$ cat src/rtl/multicycle_ctrl.sv
// Multi-cycle FETCH/DECODE/EXEC/MEM/WB sequencer for the RV64 datapath. It shares one memory port
// between fetch and load/store, counts retired instructions, and halts on end, illegal op or timeout.
// Ports: clk/rst (sync, active-high), run level, opcode/zero from the datapath, and a mem_req/mem_ready
//   handshake. Outputs: per-step strobes, state code, halt/error flags and the saturating retired count.
module multicycle_ctrl #(
  parameter int MAX_WAIT = 16,
  parameter int CNT_W    = 32
) (
  input  logic             clk,
  input  logic             rst,
  input  logic             run,
  input  logic [6:0]       opcode,
  input  logic             zero,
  input  logic             mem_ready,
  output logic             mem_req,
  output logic             mem_we,
  output logic             ir_we,
  output logic             pc_we,
  output logic             pc_sel,
  output logic             alu_src,
  output logic             mem_to_reg,
  output logic             reg_we,
  output logic [2:0]       state,
  output logic             halted,
  output logic             err_illegal,
  output logic             err_timeout,
  output logic [CNT_W-1:0] retired
);

  typedef enum logic [2:0] {
    S_IDLE   = 3'd0,
    S_FETCH  = 3'd1,
    S_DECODE = 3'd2,
    S_EXEC   = 3'd3,
    S_MEM    = 3'd4,
    S_WB     = 3'd5,
    S_HALT   = 3'd6
  } state_e;

  localparam logic [6:0] OP_R   = 7'b0110011;
  localparam logic [6:0] OP_I   = 7'b0010011;
  localparam logic [6:0] OP_LD  = 7'b0000011;
  localparam logic [6:0] OP_ST  = 7'b0100011;
  localparam logic [6:0] OP_BR  = 7'b1100011;
  localparam logic [6:0] OP_END = 7'b0000000;

  localparam int                WAIT_W    = $clog2(MAX_WAIT + 1);
  // Last wait count that may still be followed by another unanswered cycle.
  localparam logic [WAIT_W-1:0] WAIT_LAST = WAIT_W'(MAX_WAIT - 1);

  state_e             state_q, state_d;
  logic [6:0]         op_q, op_d;
  logic [WAIT_W-1:0]  wait_cnt_q, wait_cnt_d;
  logic               err_illegal_q, err_illegal_d;
  logic               err_timeout_q, err_timeout_d;
  logic [CNT_W-1:0]   retired_q, retired_d;

  logic is_i, is_ld, is_st, is_br, op_ok;
  state_e boundary;

  assign is_i  = (op_q == OP_I);
  assign is_ld = (op_q == OP_LD);
  assign is_st = (op_q == OP_ST);
  assign is_br = (op_q == OP_BR);
  assign op_ok = (opcode == OP_R) || (opcode == OP_I) || (opcode == OP_LD) ||
                 (opcode == OP_ST) || (opcode == OP_BR);

  // Where an instruction goes once it retires: run is only consulted here.
  assign boundary = run ? S_FETCH : S_IDLE;

  always_comb begin
    state_d       = state_q;
    op_d          = op_q;
    wait_cnt_d    = wait_cnt_q;
    err_illegal_d = err_illegal_q;
    err_timeout_d = err_timeout_q;
    retired_d     = retired_q;
    mem_req       = 1'b0;
    mem_we        = 1'b0;
    ir_we         = 1'b0;
    pc_we         = 1'b0;
    pc_sel        = 1'b0;
    alu_src       = 1'b0;
    mem_to_reg    = 1'b0;
    reg_we        = 1'b0;
    halted        = 1'b0;

    case (state_q)
      S_IDLE: begin
        if (run) state_d = S_FETCH;
      end
      S_FETCH: begin
        mem_req = 1'b1;
        if (mem_ready) begin
          ir_we   = 1'b1;
          state_d = S_DECODE;
        end
      end
      S_DECODE: begin
        op_d = opcode;
        if (opcode == OP_END) begin
          state_d = S_HALT;
        end else if (op_ok) begin
          state_d = S_EXEC;
        end else begin
          state_d       = S_HALT;
          err_illegal_d = 1'b1;
        end
      end
      S_EXEC: begin
        alu_src = is_i || is_ld || is_st;
        if (is_br) begin
          pc_we   = 1'b1;
          pc_sel  = zero;
          state_d = boundary;
        end else if (is_ld || is_st) begin
          state_d = S_MEM;
        end else begin
          state_d = S_WB;
        end
      end
      S_MEM: begin
        mem_req = 1'b1;
        mem_we  = is_st;
        alu_src = 1'b1;
        if (mem_ready) begin
          if (is_ld) begin
            state_d = S_WB;
          end else begin
            pc_we   = 1'b1;
            state_d = boundary;
          end
        end
      end
      S_WB: begin
        reg_we     = 1'b1;
        mem_to_reg = is_ld;
        alu_src    = is_i || is_ld;
        pc_we      = 1'b1;
        state_d    = boundary;
      end
      S_HALT: begin
        halted = 1'b1;
      end
      default: begin
        state_d = S_IDLE;
      end
    endcase

    // An unanswered cycle at the last allowed count aborts the access; a
    // mem_ready in that same cycle never reaches this branch, so completion wins.
    if (mem_req && !mem_ready) begin
      if (wait_cnt_q == WAIT_LAST) begin
        state_d       = S_HALT;
        err_timeout_d = 1'b1;
      end else begin
        wait_cnt_d = wait_cnt_q + WAIT_W'(1);
      end
    end

    // Every state entry starts a fresh wait window.
    if (state_d != state_q) wait_cnt_d = '0;

    if (pc_we && (retired_q != {CNT_W{1'b1}})) retired_d = retired_q + CNT_W'(1);
  end

  always_ff @(posedge clk) begin
    if (rst) begin
      state_q       <= S_IDLE;
      op_q          <= '0;
      wait_cnt_q    <= '0;
      err_illegal_q <= 1'b0;
      err_timeout_q <= 1'b0;
      retired_q     <= '0;
    end else begin
      state_q       <= state_d;
      op_q          <= op_d;
      wait_cnt_q    <= wait_cnt_d;
      err_illegal_q <= err_illegal_d;
      err_timeout_q <= err_timeout_d;
      retired_q     <= retired_d;
    end
  end

  assign state       = state_q;
  assign err_illegal = err_illegal_q;
  assign err_timeout = err_timeout_q;
  assign retired     = retired_q;

endmodule

$ cat config.mk
export PLATFORM = ihp-sg13g2
export DESIGN_NAME = multicycle_ctrl
export DESIGN_NICKNAME = d
export VERILOG_FILES = /design/src/rtl/multicycle_ctrl.sv
export SDC_FILE = /design/constraint.sdc
export NUM_CORES = 1
export LEC_CHECK = 0
export BUFFER_PORTS_ARGS = -buffer_cell sg13g2_buf_2
export CORE_UTILIZATION = 44
export DETAILED_ROUTE_END_ITERATION = 6
export GPL_TIMING_DRIVEN = 0
export PLACE_DENSITY = 0.76
export SYNTH_ARGS = -nofsm -noshare
export SYNTH_HDL_FRONTEND = slang
export SYNTH_SLANG_ARGS = --single-unit
$ cat constraint.sdc
create_clock -name clk -period 3.2 [get_ports clk]
set_input_delay 0.64 -clock clk [delete_from_list [all_inputs] [get_ports clk]]
set_output_delay 0.64 -clock clk [all_outputs]
set_load 0.01 [all_outputs]
==> results of run 1 <==
-- worst paths after layout --
path / endpoint / slack (ps)
min reg2reg: err_illegal / 290
max: pc_we / 980
max reg2reg: wait_cnt_q[1] / 1470
min: err_illegal / 290
-- worst register-to-register path: stages, from the launching register on --
cell      delay (ps)
dfrbpq_1         230
buf_2            100
buf_1            150
inv_1            160
or3_1            110
buf_1             70
buf_1            160
nor2_1            90
or4_1            210
o21ai_1          190
and3_1           160
-- where the power goes --
group / switching (W) / internal, W
Sequential: 0.00000535 / 0.000835
Clock: 0.000143 / 0.000110
Combinational: 0.0000495 / 0.0000312
-- routing by layer --
metal / GRT usage / up-vias
Metal5: 0 / -
Metal4: 0 / 6
Metal3: 0.1060 / 86
Metal2: 0.1751 / 1147
Metal1: - / 1388
-- state kept, by name, summed over array words and instances, names as in the netlist --
name / count
retired: 32
wait_cnt_q: 5
err_timeout: 1
op_q: 7
err_illegal: 1
state: 3
-- cell type report --
cell class                      count  share of cell area
Multi-Input combinational cell    257              0.4076
Sequential cell                    49              0.3830
Timing Repair Buffer               71             0.09873
Tie cell                           49             0.05675
Clock buffer                        9             0.02085
Buffer                             12             0.01737
Inverter                           11            0.009554
Clock inverter                      7            0.006080
-- layout by cell type (no fill, tap or decap), drive strengths merged, types with 4 or more instances in the layout --
cell	instances
xor2	20
nand3b	5
buf	92
and3	4
nor4	9
dfrbpq	49
nor2	47
and4	7
or2	7
nand2	34
o21ai	12
nand4	15
a21oi	27
nor2b	7
nor3	9
inv	18
and2	13
nand3	14
tiehi	49
xnor2	9
a21o	4
nand2b	4
-- through the flow --
step / utilization / setup WS [ps] / total power (W) / area, µm²
after global placement: 0.5269 / 1103 / 0.0009264 / 5997
after CTS: 0.5507 / 987.2 / 0.001184 / 6267
after detailed placement: 0.5359 / 998.9 / 0.0009319 / 6098
after global routing: 0.5507 / 861.0 / 0.001221 / 6267
after floorplan: - / 1482 / 0.0009024 / 5479
final: 0.5507 / 980.6 / 0.001175 / 6267
-- cell families (layout without fill, tap and decap cells) --
family,Yosys count,in the layout,synth area share
AOI/OAI and AO/OA,45,45,0.08521
xor gates and xnor gates,29,29,0.08204
buffers and inverters,23,110,0.03289
DFF,49,49,0.4678
muxes,2,2,0.007072
other,1,49,0.001414
and+or+nand+nor,181,181,0.3236
==> results.json, run 1 <==
{
  "cts_resized": 0,
  "io_pins": 58,
  "drv_fanout": 0,
  "cts_max_path_buffers": 2,
  "drt-metal2-wl_mm": 5.166,
  "grt_pass1_wl_mm": 15.98,
  "multi_input_comb_area_um2": 2555,
  "yosys-top-cells-count": "dfrbpq_1 (49), nor2_1 (47), nand2_1 (32)",
  "root_buffer": "buf_4",
  "critPathSlowestCell": "a21oi_1",
  "initialDrtViolationCount": 218,
  "ys_ff_latch": 49,
  "num_antenna_cells": 0,
  "wl_per_cell_um": 21.32,
  "syn2layout_area_growth_pct": 22.14,
  "fill_cells": 692,
  "synthFlopType": "dfrbpq_1",
  "holdBufCountCts": 0,
  "top_layer": "Metal5",
  "gp_congestion": 0.4907,
  "fmax_mhz": 450.6,
  "wl_mm": 9.912,
  "die_w_um": 143.0,
  "critical-path-max-stage-delay_ps": 190,
  "cp_num_cells": 7,
  "cts_made_buffers": 9,
  "initial_utilization": 0.4509,
  "min_delay_path_depth": 2,
  "dp.cells": 449,
  "min_period_ps": 2219,
  "cp_top_family": "buffers and inverters",
  "cts_num_sinks": 49,
  "worstRegToRegCells": 10,
  "synth_top_area_frac": 0.4678,
  "antenna_found_initial": 0,
  "grt_overflow_total": 0,
  "startpoint_type": "primary input",
  "portBuffers": 57,
  "rows": 28,
  "fin_crit_sh": 0.6936,
  "hold_slack_ps": 290.3,
  "path_cells": "buf_2 -> nand2b_1 -> nor2_1 -> a21oi_1 -> nand2_2 -> buf_1 -> buf_2",
  "dieArea_um2": 20450,
  "hpwl_mm": 7.861,
  "worst_slew_pin_slew_ps": 415.0,
  "cts_tree": "done",
  "min_from": "err_illegal",
  "p_leak_nw": 335.5,
  "drv_slew": 0,
  "ys_seq_area_frac": 0.4678,
  "synthDistinctLibCells": 32,
  "startpoint": "mem_ready",
  "maxSlewHeadroom": 0.8345,
  "fp.dieH_um": 143.0,
  "cap_violations": 0,
  "vias": 2627,
  "grt_pass1_vias": 2659,
  "yosys-top-cells-area": "dfrbpq_1 (47%), nor2_1 (6.6%), xor2_1 (5.7%), nand2_1 (4.5%), a21oi_1 (4.4%)",
  "syn_area_per_cell_um2": 15.55,
  "rsz0062_at_grt": "no",
  "worstSetupPathType": "in -> out",
  "synth_cells": 330,
  "hold_class": "reg -> reg",
  "drtPass1Iterations": 4,
  "yosys.area.top_type": "dfrbpq_1",
  "end_kind": "primary output",
  "finalNonFillerCells": 465,
  "crit_top_cell": "buf_2",
  "seq_area_um2": 2400,
  "synth-warning-count": 1,
  "tap_cells": 0,
  "setup_tns_ps": 0,
  "required_ps": 2560,
  "peakVddDrop_v": 0.002097,
  "worstPathMaxFanout": 8,
  "remaining_drc_errors": 0,
  "fin_skew_ps": 4.213,
  "viasPerCell": 5.649,
  "syn_area_um2": 5131,
  "grt_max_degree": 9,
  "grt_util_all_layers": 0.06832,
  "clkLatencyLatePin_ps": 230,
  "hold_viol": 0,
  "status": "finished clean",
  "wl_metal3_mm": 4.401,
  "setup_viol": 0,
  "core-area_um2": 11380,
  "nets": 472,
  "clk_pin_slew_worst_paths_ps": 50,
  "synth_most_common_cell": "dfrbpq_1",
  "post-cts-setup-buffers": 0,
  "htree_levels": 3,
  "cp.arrival_ps": 1580,
  "drive_above_1_share": 0.1677,
  "antenna_left": 0,
  "route.metal4.wl_um": 326,
  "powerDensity_nw_per_um2": 187.5,
  "r2r_start": "state[1]",
  "critical_path_buf_inv_count": 3
}
Power figures use the tool's default switching activity.
==> run 2, diff against run 1 <==
Settings changed: PLACE_DENSITY 0.76 to 0.79.
Clock period 3.2 ns to 1.9 ns, I/O delays scaled along.
==> run 2 against run 1 <==
Utilization grew 0.22 points. Hold slack lost 0.99 ps. Total power is 68% higher. Register-to-register slack got worse by 1300 ps. First-iteration DRC count decreased by 10%. Critical path type is now reg -> out. Clock-buffer cell count unchanged. Cell area up 0.41%. Critical endpoint unchanged.
==> results.json, run 2 (synthesis results as in run 1) <==
{
  "min_period_ps": 1756,
  "p_sw_frac": 0.1646,
  "crit_top_cell": "buf_2",
  "drv_fanout": 0,
  "metal4_usage": 0.001824,
  "drt-metal2-wl_mm": 5.577,
  "critical-path-max-stage-delay_ps": 180,
  "cts_tree": "done",
  "remaining_drc_errors": 0,
  "drtPass1Iterations": 4,
  "hold_viol": 0,
  "largest_reg_flops": 32,
  "vias": 2616,
  "final_common_cell": "buf_2",
  "fin_crit_sh": 0.9244,
  "finalWorstSetupSlack_ps": 143.6,
  "worstPathMaxFanout": 8,
  "grt.busiest_layer": "Metal2",
  "p_leak_nw": 340.4,
  "rows": 28,
  "hold_class": "reg -> reg",
  "maxSlewHeadroom": 0.8394,
  "final_cell_mix": "buf_2 (64), dfrbpq_1 (49), tiehi (49)",
  "viasPerCell": 5.602,
  "internal-power_w": 0.001647,
  "antenna_found_initial": 0,
  "grt_pass1_vias": 2703,
  "wl_metal3_mm": 4.195,
  "route.metal4.wl_um": 296,
  "core-area_um2": 11380,
  "grt_max_degree": 9,
  "syn2layout_area_growth_pct": 22.63,
  "clk_pin_slew_worst_paths_ps": 50,
  "grt_use_metal3": 0.1064,
  "critPathSlowestCell": "dfrbpq_1",
  "fp.dieH_um": 143.0,
  "initial_utilization": 0.4509,
  "wl_per_cell_um": 21.56,
  "p_clk_frac": 0.211,
  "fin_skew_ps": 3.379,
  "grt_overflow_total": 0,
  "cts_num_sinks": 49,
  "nets": 474,
  "portBuffers": 57,
  "setup_tns_ps": 0,
  "power.share.sequential": 0.718,
  "end_kind": "primary output",
  "path_cells": "buf_4 -> buf_2 -> or2_1 -> or4_1 -> a22oi_1 -> nand2_2 -> buf_2 -> buf_2",
  "clkLatencyLatePin_ps": 230,
  "critical_path_buf_inv_count": 4,
  "cp.arrival_ps": 1380,
  "io_pins": 58,
  "worstSetupPathType": "reg -> out",
  "fmax_mhz": 569.3,
  "wl_mm": 10.07,
  "post_dp_cell_area_um2": 6098,
  "grt_pass1_wl_mm": 16.52,
  "startpoint_type": "flop",
  "status": "finished clean",
  "die_w_um": 143.0,
  "cap_violations": 0,
  "worst_slew_pin_slew_ps": 402.8,
  "cts_max_path_buffers": 2,
  "dieArea_um2": 20450,
  "cp_top_family": "buffers and inverters",
  "combinationalPowerShare": 0.071,
  "grt_util_all_layers": 0.07026,
  "switchingPower_w": 0.0003245,
  "grt_util_metal2": 0.1818,
  "setup_viol": 0,
  "drive_above_1_share": 0.1756,
  "htree_levels": 3,
  "antenna_left": 0,
  "cts_made_buffers": 9,
  "stdcell_area_um2": 6292,
  "pre_cts_slack_ps": 166.0,
  "initialDrtViolationCount": 196,
  "root_buffer": "buf_4",
  "peakVddDrop_v": 0.002155,
  "rsz0062_at_grt": "no",
  "required_ps": 1520,
  "num_antenna_cells": 0,
  "hpwl_mm": 7.974,
  "tap_cells": 0,
  "powerDensity_nw_per_um2": 313.4,
  "holdBufCountCts": 0,
  "gp_congestion": 0.5076,
  "drv_slew": 0
}
-- run 2: cell count changes in the layout (fill, tap and decap cells not counted), sizes merged --
cell,delta
buf,+2
-- run 2: path summary, 6_finish.rpt --
kind                             startpoint     endpoint  slack, ps  depth (start not counted)
worst max-delay path                op_q[6]        pc_we        140                          8
worst max register to register   retired[0]   retired[9]        200                          8
worst min register to register  err_illegal  err_illegal        290                          2
worst min-delay path            err_illegal  err_illegal        290                          2
-- run 2: timing repair --
item                       in CTS  in global routing
setup buffers                   1                  1
resized for setup               0                  3
gates cloned                    0                  0
setup endpoints to repair       1                  3
pin swaps                       1                  2
-- run 2: layout make-up --
type	instances	area (µm²)
Multi-Input combinational cell	257	2560
Timing Repair Buffer	73	638.7
Tie cell	49	355.6
Clock inverter	7	38.10
Fill cell	660	5088
Sequential cell	49	2400
Clock buffer	9	130.6
Buffer	12	108.9
Inverter	11	59.88
-- run 2: power groups by stage --
stage / clock network [W] / logic [W] / registers [W]
floorplan: 0 / 0.0000852 / 0.00143
global placement: 0 / 0.000125 / 0.00144
detailed placement: 0 / 0.000134 / 0.00144
CTS: 0.000434 / 0.000135 / 0.00141
global route: 0.000481 / 0.000155 / 0.00141
finish: 0.000416 / 0.000140 / 0.00142
-- run 2: worst reg2reg max path, delay by kind of cell, from the launching register on --
| kind | cells | stage delay (ps) |
|---|---|---|
| AO/OA/AOI/OAI | 3 | 260 |
| buffers and inverters | 1 | 160 |
| flip-flops | 1 | 250 |
| AND/OR/NAND/NOR | 4 | 890 |
-- run 2: stage by stage --
step / hold slack [ps] / std cells / util / total power [W]
6_report: 289.3 / 467 / 0.5529 / 0.001972
5_1_grt: 319.4 / 467 / 0.5529 / 0.002050
4_1_cts: 298.9 / 466 / 0.5513 / 0.001984
3_5_place_dp: 283.7 / 449 / 0.5359 / 0.001570
3_3_place_gp: 277.7 / 435 / 0.5269 / 0.001560
2_1_floorplan: 286.9 / 378 / - / 0.001520
-- run 2: routing by layer --
layer | up-vias | part of all wire
Metal1 | 1404 | -
Metal2 | 1156 | 0.55
Metal3 | 56 | 0.42
Metal4 | 0 | 0.029
Metal5 | - | 0
